`src/rtl/nice_mem_scheduler.sv`:
```
// nice_mem_scheduler
//   Sequences one accelerator job over the single NICE ICB memory port:
//   an LHS load phase, an RHS load phase and a DST store phase, in that
//   order. A phase with a word count of zero is skipped. The block generates
//   word addresses, limits the number of outstanding ICB commands, forwards
//   read data to the datapath, and pops store words from the datapath.
//
// Ports
//   nice_clk, nice_rst_n       clock, asynchronous active-low reset
//   job_start                  start pulse, only looked at while idle
//   cfg_{lhs,rhs,dst}_base     per-phase byte base addresses (word aligned)
//   cfg_{lhs,rhs,dst}_words    per-phase word counts (0 = skip phase)
//   job_busy/job_done/job_err  job status: busy, one-cycle done, sticky error
//   nice_icb_cmd_*             ICB command channel (master side)
//   nice_icb_rsp_*             ICB response channel (master side)
//   nice_mem_holdup            job_busy delayed by one register stage
//   rd_data_valid/rd_data/rd_sel   read words to the datapath (sel 0=LHS, 1=RHS)
//   wr_data/wr_data_valid/wr_data_ready   store words from the datapath
module nice_mem_scheduler #(
    parameter int CNT_W  = 10,
    parameter int MAX_OT = 2
) (
    input  logic             nice_clk,
    input  logic             nice_rst_n,
    input  logic             job_start,
    input  logic [31:0]      cfg_lhs_base,
    input  logic [31:0]      cfg_rhs_base,
    input  logic [31:0]      cfg_dst_base,
    input  logic [CNT_W-1:0] cfg_lhs_words,
    input  logic [CNT_W-1:0] cfg_rhs_words,
    input  logic [CNT_W-1:0] cfg_dst_words,
    output logic             job_busy,
    output logic             job_done,
    output logic             job_err,
    output logic             nice_icb_cmd_valid,
    input  logic             nice_icb_cmd_ready,
    output logic [31:0]      nice_icb_cmd_addr,
    output logic             nice_icb_cmd_read,
    output logic [31:0]      nice_icb_cmd_wdata,
    output logic [1:0]       nice_icb_cmd_size,
    input  logic             nice_icb_rsp_valid,
    output logic             nice_icb_rsp_ready,
    input  logic [31:0]      nice_icb_rsp_rdata,
    input  logic             nice_icb_rsp_err,
    output logic             nice_mem_holdup,
    output logic             rd_data_valid,
    output logic [31:0]      rd_data,
    output logic             rd_sel,
    input  logic [31:0]      wr_data,
    input  logic             wr_data_valid,
    output logic             wr_data_ready
);

    typedef enum logic [2:0] {
        S_IDLE,
        S_LHS,
        S_RHS,
        S_DST,
        S_DRAIN,
        S_DONE
    } state_e;

    // Outstanding counter is sized for the largest supported MAX_OT (3).
    localparam int OT_W = 2;

    state_e           state_q, state_d;
    logic [31:0]      lhs_base_q, lhs_base_d;
    logic [31:0]      rhs_base_q, rhs_base_d;
    logic [31:0]      dst_base_q, dst_base_d;
    logic [CNT_W-1:0] lhs_words_q, lhs_words_d;
    logic [CNT_W-1:0] rhs_words_q, rhs_words_d;
    logic [CNT_W-1:0] dst_words_q, dst_words_d;
    logic [CNT_W-1:0] issue_cnt_q, issue_cnt_d;
    logic [CNT_W-1:0] rsp_cnt_q, rsp_cnt_d;
    logic [OT_W-1:0]  ot_q, ot_d;
    logic             err_seen_q, err_seen_d;
    logic             job_err_q, job_err_d;
    logic             drain_read_q, drain_read_d;
    logic             drain_sel_q, drain_sel_d;
    logic             holdup_q;

    logic             in_phase;
    logic             is_dst;
    logic [31:0]      cur_base;
    logic [CNT_W-1:0] cur_words;
    logic             cmd_hs;
    logic             rsp_hs;
    logic [OT_W-1:0]  ot_nxt;

    // Picks the first phase with work, in LHS > RHS > DST priority.
    function automatic state_e first_phase(input logic l, input logic r, input logic d);
        if (l)      return S_LHS;
        else if (r) return S_RHS;
        else if (d) return S_DST;
        else        return S_DONE;
    endfunction

    // Base address and word count of the phase currently being worked on.
    always_comb begin
        cur_base  = lhs_base_q;
        cur_words = lhs_words_q;
        case (state_q)
            S_RHS: begin
                cur_base  = rhs_base_q;
                cur_words = rhs_words_q;
            end
            S_DST: begin
                cur_base  = dst_base_q;
                cur_words = dst_words_q;
            end
            default: ;
        endcase
    end

    assign in_phase = (state_q == S_LHS) || (state_q == S_RHS) || (state_q == S_DST);
    assign is_dst   = (state_q == S_DST);

    // Address and write data depend only on registered state, so they stay
    // stable while a command waits for ready (provided wr_data is held).
    assign nice_icb_cmd_valid = in_phase && (issue_cnt_q < cur_words) &&
                                (ot_q < OT_W'(MAX_OT)) && !err_seen_q &&
                                (!is_dst || wr_data_valid);
    assign nice_icb_cmd_addr  = cur_base + {{(30-CNT_W){1'b0}}, issue_cnt_q, 2'b00};
    assign nice_icb_cmd_read  = (state_q == S_LHS) || (state_q == S_RHS);
    assign nice_icb_cmd_wdata = is_dst ? wr_data : 32'd0;
    assign nice_icb_cmd_size  = 2'b10;
    assign nice_icb_rsp_ready = job_busy;

    assign cmd_hs = nice_icb_cmd_valid && nice_icb_cmd_ready;
    assign rsp_hs = nice_icb_rsp_valid && nice_icb_rsp_ready;

    // Errored read responses are swallowed; a clean response that arrives
    // while draining a read phase is still forwarded.
    assign rd_data_valid = rsp_hs && !nice_icb_rsp_err &&
                           (nice_icb_cmd_read || ((state_q == S_DRAIN) && drain_read_q));
    assign rd_data       = nice_icb_rsp_rdata;
    assign rd_sel        = (state_q == S_RHS) || ((state_q == S_DRAIN) && drain_sel_q);
    assign wr_data_ready = cmd_hs && is_dst;

    assign job_busy        = (state_q != S_IDLE);
    assign job_done        = (state_q == S_DONE);
    assign job_err         = job_err_q;
    assign nice_mem_holdup = holdup_q;

    // Outstanding-command count after this cycle's handshakes.
    always_comb begin
        ot_nxt = ot_q;
        if (cmd_hs && !rsp_hs)
            ot_nxt = ot_q + OT_W'(1);
        else if (!cmd_hs && rsp_hs && (ot_q != '0))
            ot_nxt = ot_q - OT_W'(1);
    end

    // Next-state logic for the job sequencer and its counters.
    always_comb begin
        state_d      = state_q;
        lhs_base_d   = lhs_base_q;
        rhs_base_d   = rhs_base_q;
        dst_base_d   = dst_base_q;
        lhs_words_d  = lhs_words_q;
        rhs_words_d  = rhs_words_q;
        dst_words_d  = dst_words_q;
        issue_cnt_d  = issue_cnt_q;
        rsp_cnt_d    = rsp_cnt_q;
        ot_d         = ot_q;
        err_seen_d   = err_seen_q;
        job_err_d    = job_err_q;
        drain_read_d = drain_read_q;
        drain_sel_d  = drain_sel_q;
        case (state_q)
            S_IDLE: begin
                if (job_start) begin
                    lhs_base_d  = cfg_lhs_base;
                    rhs_base_d  = cfg_rhs_base;
                    dst_base_d  = cfg_dst_base;
                    lhs_words_d = cfg_lhs_words;
                    rhs_words_d = cfg_rhs_words;
                    dst_words_d = cfg_dst_words;
                    issue_cnt_d = '0;
                    rsp_cnt_d   = '0;
                    ot_d        = '0;
                    err_seen_d  = 1'b0;
                    job_err_d   = 1'b0;
                    state_d     = first_phase(cfg_lhs_words != '0, cfg_rhs_words != '0,
                                              cfg_dst_words != '0);
                end
            end
            S_LHS, S_RHS, S_DST: begin
                ot_d = ot_nxt;
                if (cmd_hs) issue_cnt_d = issue_cnt_q + CNT_W'(1);
                if (rsp_hs) rsp_cnt_d = rsp_cnt_q + CNT_W'(1);
                if (rsp_hs && nice_icb_rsp_err) begin
                    // Stop issuing and wait for whatever is still in flight.
                    err_seen_d   = 1'b1;
                    job_err_d    = 1'b1;
                    drain_read_d = !is_dst;
                    drain_sel_d  = (state_q == S_RHS);
                    state_d      = (ot_nxt == '0) ? S_DONE : S_DRAIN;
                end else if (rsp_hs && ((rsp_cnt_q + CNT_W'(1)) == cur_words)) begin
                    issue_cnt_d = '0;
                    rsp_cnt_d   = '0;
                    case (state_q)
                        S_LHS:   state_d = first_phase(1'b0, rhs_words_q != '0, dst_words_q != '0);
                        S_RHS:   state_d = first_phase(1'b0, 1'b0, dst_words_q != '0);
                        default: state_d = S_DONE;
                    endcase
                end
            end
            S_DRAIN: begin
                ot_d = ot_nxt;
                if (ot_nxt == '0) state_d = S_DONE;
            end
            S_DONE:  state_d = S_IDLE;
            default: state_d = S_IDLE;
        endcase
    end

    // State register; holdup is job_busy delayed by one cycle.
    always_ff @(posedge nice_clk or negedge nice_rst_n) begin
        if (!nice_rst_n) begin
            state_q      <= S_IDLE;
            lhs_base_q   <= '0;
            rhs_base_q   <= '0;
            dst_base_q   <= '0;
            lhs_words_q  <= '0;
            rhs_words_q  <= '0;
            dst_words_q  <= '0;
            issue_cnt_q  <= '0;
            rsp_cnt_q    <= '0;
            ot_q         <= '0;
            err_seen_q   <= 1'b0;
            job_err_q    <= 1'b0;
            drain_read_q <= 1'b0;
            drain_sel_q  <= 1'b0;
            holdup_q     <= 1'b0;
        end else begin
            state_q      <= state_d;
            lhs_base_q   <= lhs_base_d;
            rhs_base_q   <= rhs_base_d;
            dst_base_q   <= dst_base_d;
            lhs_words_q  <= lhs_words_d;
            rhs_words_q  <= rhs_words_d;
            dst_words_q  <= dst_words_d;
            issue_cnt_q  <= issue_cnt_d;
            rsp_cnt_q    <= rsp_cnt_d;
            ot_q         <= ot_d;
            err_seen_q   <= err_seen_d;
            job_err_q    <= job_err_d;
            drain_read_q <= drain_read_d;
            drain_sel_q  <= drain_sel_d;
            holdup_q     <= job_busy;
        end
    end

endmodule

```
`config.mk`:
```
export PLATFORM = ihp-sg13g2
export DESIGN_NAME = nice_mem_scheduler
export DESIGN_NICKNAME = d
export VERILOG_FILES = /design/src/rtl/nice_mem_scheduler.sv
export SDC_FILE = /design/constraint.sdc
export NUM_CORES = 1
export LEC_CHECK = 0
export ABC_AREA = 0
export BUFFER_PORTS_ARGS = -buffer_cell sg13g2_buf_2
export CORE_ASPECT_RATIO = 0.7
export CORE_MARGIN = 24
export CORE_UTILIZATION = 40
export DETAILED_ROUTE_END_ITERATION = 8
export HOLD_SLACK_MARGIN = 0.05
export PLACE_DENSITY_LB_ADDON = 0.25
export SYNTH_ARGS = -nofsm -noshare
export SYNTH_HDL_FRONTEND = slang
export SYNTH_SLANG_ARGS = --single-unit
```
`constraint.sdc`:
```
create_clock -name nice_clk -period 1.9 [get_ports nice_clk]
set_input_delay 0.095 -clock nice_clk [delete_from_list [all_inputs] [get_ports nice_clk]]
set_output_delay 0.095 -clock nice_clk [all_outputs]
set_load 0.02 [all_outputs]
```
## Yosys cells after proc, flatten, opt, wreduce, memory -nomap -nowiden

Cells that the tools add are included.

- Register bits after elaboration: 155
- Bits in latches: 0
- Bits in writable memories: 0
- Bits in read-only memories: 0
- Bits of input ports: 197
- Output and inout port bits: 108
- Logic and storage cells: 107
- Memories kept: 0

- Add/subtract/negate cells: 5
- Multiply operators: 0
- Divide/modulo/power cells: 0
- $lt $le $gt $ge: 2
- Equality and inequality tests: 10
- Shift-type cells: 0
- Muxes and demuxes: 31
- Bitwise logic cells: 0
- Reduce and logical (&&, ||, !) cells: 45

Operators by type and width:

| kind | number |
|---|---|
| 10-bit two-way mux | 7 |
| 32-bit one-hot mux with 2 select lines | 1 |
| 10-bit one-hot mux with 2 select lines | 3 |
| 10-bit nonzero test | 5 |
| 32-bit by 12-bit adder with 32-bit output | 1 |
| 32-bit two-way mux | 1 |
| 3-bit two-way mux | 9 |
| 10-bit by 1-bit adder with 10-bit output, second input constant | 2 |
| 1-bit logical AND | 16 |
| 10-bit == test | 1 |
| 10-bit < comparator | 1 |
| 3-bit one-hot mux with 3 select lines | 1 |
| 2-bit AND reduction | 4 |
| 3-bit by 2-bit == test with 1-bit output, second input constant | 2 |
| 3-bit == test, second input constant | 2 |
| 2-bit two-way mux | 3 |
| 3-bit one-hot mux with 2 select lines | 1 |
| 3-bit AND reduction | 2 |
| 2-bit nonzero test | 3 |
| 1-bit zero test | 5 |
| 1-bit logical OR | 5 |
| 2-bit inequality test, second input constant | 2 |
| 2-bit one-hot mux with 2 select lines | 1 |
| 4-bit OR reduction | 1 |
| other kinds (12) | 14 |

## Longest topological paths before layout

- Word-level depth: 17
- Depth in mapped cells: 16
- Mapped depth without buffers: 10

## Least setup slack after synthesis

Ideal clock, no wire load.

- Kind: reg2out
- Start point: register state_q[1]
- End point: output nice_icb_cmd_addr[28]
- Data arrival time: 1.937 ns
- Slack: -0.132 ns
- Cell stages (with the launch flop): 15
- Path buffers: 4
- Path through: dfrbpq_1 -> buf_16 -> nor2b_2 -> buf_8 -> buf_16 -> mux2_2 -> xnor2_1 -> nor3_2 -> nand3_1 -> o21ai_1 -> o21ai_1 -> a221oi_1 -> buf_4 -> nand4_1 -> xnor2_1

- Longest elaborated chain between the ends: 3

Ends and longest elaborated chain:

| element | RTL line | source |
|---|---|---|
| from (decl) | 66 | `state_e state_q, state_d;` |
| from (signal assigned) | 237 | `state_q <= state_d;` |
| 3-bit by 2-bit == test with 1-bit output | 102 | `case (state_q)` |
| 32-bit one-hot mux with 2 select lines (*) | 102 |  |
| 32-bit by 12-bit adder with 32-bit output (*) | 123 | `assign nice_icb_cmd_addr = cur_base + {{(30-CNT_W){1'b0}}, issue_cnt_q, 2'b00};` |
| to (decl) | 37 | `output logic [31:0] nice_icb_cmd_addr,` |

Mark *: on every way between the ends. The rest lies on a longest branch, timed or not.

## Worst setup path after layout

- Start point: register state_q[0]
- End point: output nice_icb_cmd_addr[31]

Same word-level chain as after synthesis.

==> run metrics <==
Slew @ Worst Pin=0.303 ns; WP data arrival=2.57 ns; RSZ-0062 raised after global routing=true; post-route setup TNS=-19.58 ns; Placement Setup Slack=-0.420 ns; row cnt=44; Metal2 GRT Util=21.2%; # diodes=0; count of nets after finishing=1709; Final Max Tran Viols=0; CTS tree=built; Seq/Total Area, Yosys=45.9%; clk_skew=0.00836 ns; crit-path max FO=8; fin crit period=2.66 ns; switching share of power=28.9%; final hold vios=0; Mapped Cells=934; period utilisation layout=140%; Horiz. Die Dim=291 microns; fill count=2040; FMAX=376 MHz; Clock transition at path regs=0.03 ns; endpoint type of the worst setup path=output port; Unique masters post-synth=36; Detail Placement HPWL=35300 microns; number of port buffers=238; share of post-route cells with drive strength above 1=26.7%; vias per cell=5.72; CP Data Required Time=1.80 ns; Via Count=8672; gp weighted congestion=0.667; final instance area=24200 sq um; largest net degree at the start of global routing=17; Flop pwr share=38.2%; most frequent cells in the layout=271 x buf_2, 182 x buf_1, 166 x mux2_1; critical path type=flip-flop to output port; total gr overflow=0; clock latency at the later pin of the worst-skew pair=0.37 ns; P_int=13.1 mW; leading cell type in the layout, fill and taps excluded=buf_2; synth warn=1; status=complete, but fails checks; syn avg cell area=17.7 sq um; Power, Total=18.4 mW; clk buf depth=3; syn_nets=1131; initial core utilization=41.0%; core box area=40400 sq um; worst hold path class=primary input to flip-flop; Post-DP Area=20000 sq um; Post-Syn Area=16600 sq um; critical-path cell list=buf_8, mux2_1, mux2_1, buf_1, buf_1, nand3_1, a21oi_2, a221oi_1, o21ai_1, buf_2, o21ai_1, a221oi_1, buf_4, nand4_1, xnor2_1, buf_2; Metal4 Usage GRT=0.108%; Synth area leaders=dfrbpq_1 46%, mux2_1 19%, xnor2_1 5.0%; # Taps=0; vias in the first global route=9478; Slew HR=87.9%; Metal4 Wirelength=1190 microns; max-fanout violation count=1; Iteration-0 DRC Markers=340; Setup-failing EPs final=53; CP top delay family=buffers and inverters; Metal3 wire length=22500 microns; crit-path max cell delay=0.26 ns; main flop type after synthesis=dfrbpq_1; Buf+Inv Stages, Crit Path=6; Routed Antenna Nets=0; LEAKAGE=1230 nW; DR WL/cell=30.5 microns; gr busiest metal=Metal2; Die Ht=218 microns; crit path max-delay cell type=a221oi_1; share of the synthesized area in the top cell type=45.9%; Sw Pwr=5.31 mW; Metal3 usage=16.9%; startpoint types=flip-flop; CTS buffer count=49; failing checks=fanout limit, setup timing; DRC Markers=0; final setup margin=-0.763 ns; Yosys top cell by area=dfrbpq_1; pwr dens=758 nW/um^2; Worst VDD drop=18.4 mV; Yosys reg bits=155; first-pass GRT wire length=68600 microns; TritonRoute pass-1 iters=4; area grow syn2layout=46.3%; GRT Util Overall=9.45%; CTS root buf=buf_8; MaxCap Viol Count=0; Comb pwr share=41.9%; CTS H-tree depth=5; die area=63500 sq um; Clock Power Share=19.9%; antenna violations before repair=0; # IOs=305; CTS Sinks=155; wire length on Metal2=22500 microns; drt total wl=46200 microns
path summary, 6_finish.rpt:
check | start | endpoint | slack, ns | cells past startpoint
setup reg to reg | state_q[0] | issue_cnt_q[9] | -0.32 | 18
hold / removal | job_start | ot_q[0] | 0.11 | 5
setup / recovery | state_q[0] | nice_icb_cmd_addr[31] | -0.76 | 16
min in group asynchronous | nice_rst_n | lhs_base_q[26] | 0.14 | 2
max in group asynchronous | nice_rst_n | state_q[2] | 1.28 | 3
hold reg to reg | drain_read_q | drain_read_q | 0.29 | 2
worst reg2reg max path, stage delays in order (launching register included):
cell and delay, ns:
dfrbpq_2 0.19, buf_1 0.08, buf_8 0.09, buf_8 0.08, mux2_1 0.13, mux2_1 0.12, buf_2 0.09, nand3_1 0.07
a21o_1 0.12, a22oi_1 0.15, a22oi_1 0.16, buf_1 0.10, buf_1 0.06, buf_1 0.06, buf_2 0.09, nor4_2 0.13
nand3_1 0.16, or2_1 0.14, a21oi_1 0.07
per-stage QoR:
step                      hold WS, ns  instances  util [%]
final                           0.110       1516      59.9
after global routing            0.131       1516      59.9
after CTS                      0.0779       1506      59.4
after detailed placement        0.190       1293      49.5
after global placement          0.190       1293      49.5
after floorplan                 0.192        934         -
per-layer routing:
metal	share of wire, %	vias up
Metal4	2.6	2
Metal3	49	184
Metal2	49	4033
Metal1	-	4453
Metal5	0.026	-
cell type report:
class | instances | area [sq um] | share of cell area, %
multi-input combinational | 650 | 7960 | 32.9
sequential | 155 | 7600 | 31.4
timing repair buffer | 630 | 6980 | 28.8
clock buffer | 50 | 1510 | 6.24
inverter | 24 | 131 | 0.539
clock inverter | 5 | 27.2 | 0.112
tie | 2 | 14.5 | 0.0599
logic make-up after synthesis:
group	after synthesis	share of synthesized area (%)
xor+xnor	64	5.61
buf+inv	127	6.65
compound gates	104	6.23
other cells	2	0.0877
mux	175	19.2
simple gates	307	16.3
flops	155	45.9
power by group through the flow:
stage | registers [mW] | logic, mW | clock network, mW
final | 7.01 | 7.69 | 3.66
after global routing | 7.12 | 8.31 | 3.85
after CTS | 7.02 | 7.52 | 3.69
after detailed placement | 7.04 | 7.06 | 0
after global placement | 7.05 | 6.94 | 0
after floorplan | 6.81 | 4.53 | 0
sequential cells by signal (all words and copies together) (netlist names):
register and cells:
lhs_words_q 10, dst_words_q 10, job_err 1, rhs_words_q 10
dst_base_q 32, drain_sel_q 1, ot_q 2, state_q 3
rsp_cnt_q 10, lhs_base_q 32, rhs_base_q 32, drain_read_q 1
nice_mem_holdup 1, issue_cnt_q 10
cells in the mapped netlist, types with 10 or more instances:
cell type	count
nand2_1	66
and3_1	10
nand4_1	13
inv_1	24
nand3_1	27
a22oi_1	11
buf_1	79
nor4_1	15
and2_1	63
mux2_1	174
a21oi_1	37
nor3_1	20
xnor2_1	57
o21ai_1	41
nor2_1	60
dfrbpq_1	155
repair_timing:
action | CTS | global route
pin swaps | 48 | 28
endpoints found under the setup margin | 81 | 84
hold endpoints to repair | 129 | 0
setup buffers | 42 | 15
hold buffers | 128 | 0
cloned | 0 | 0
resized for setup | 42 | 26
(Power assumes the default switching activity.)
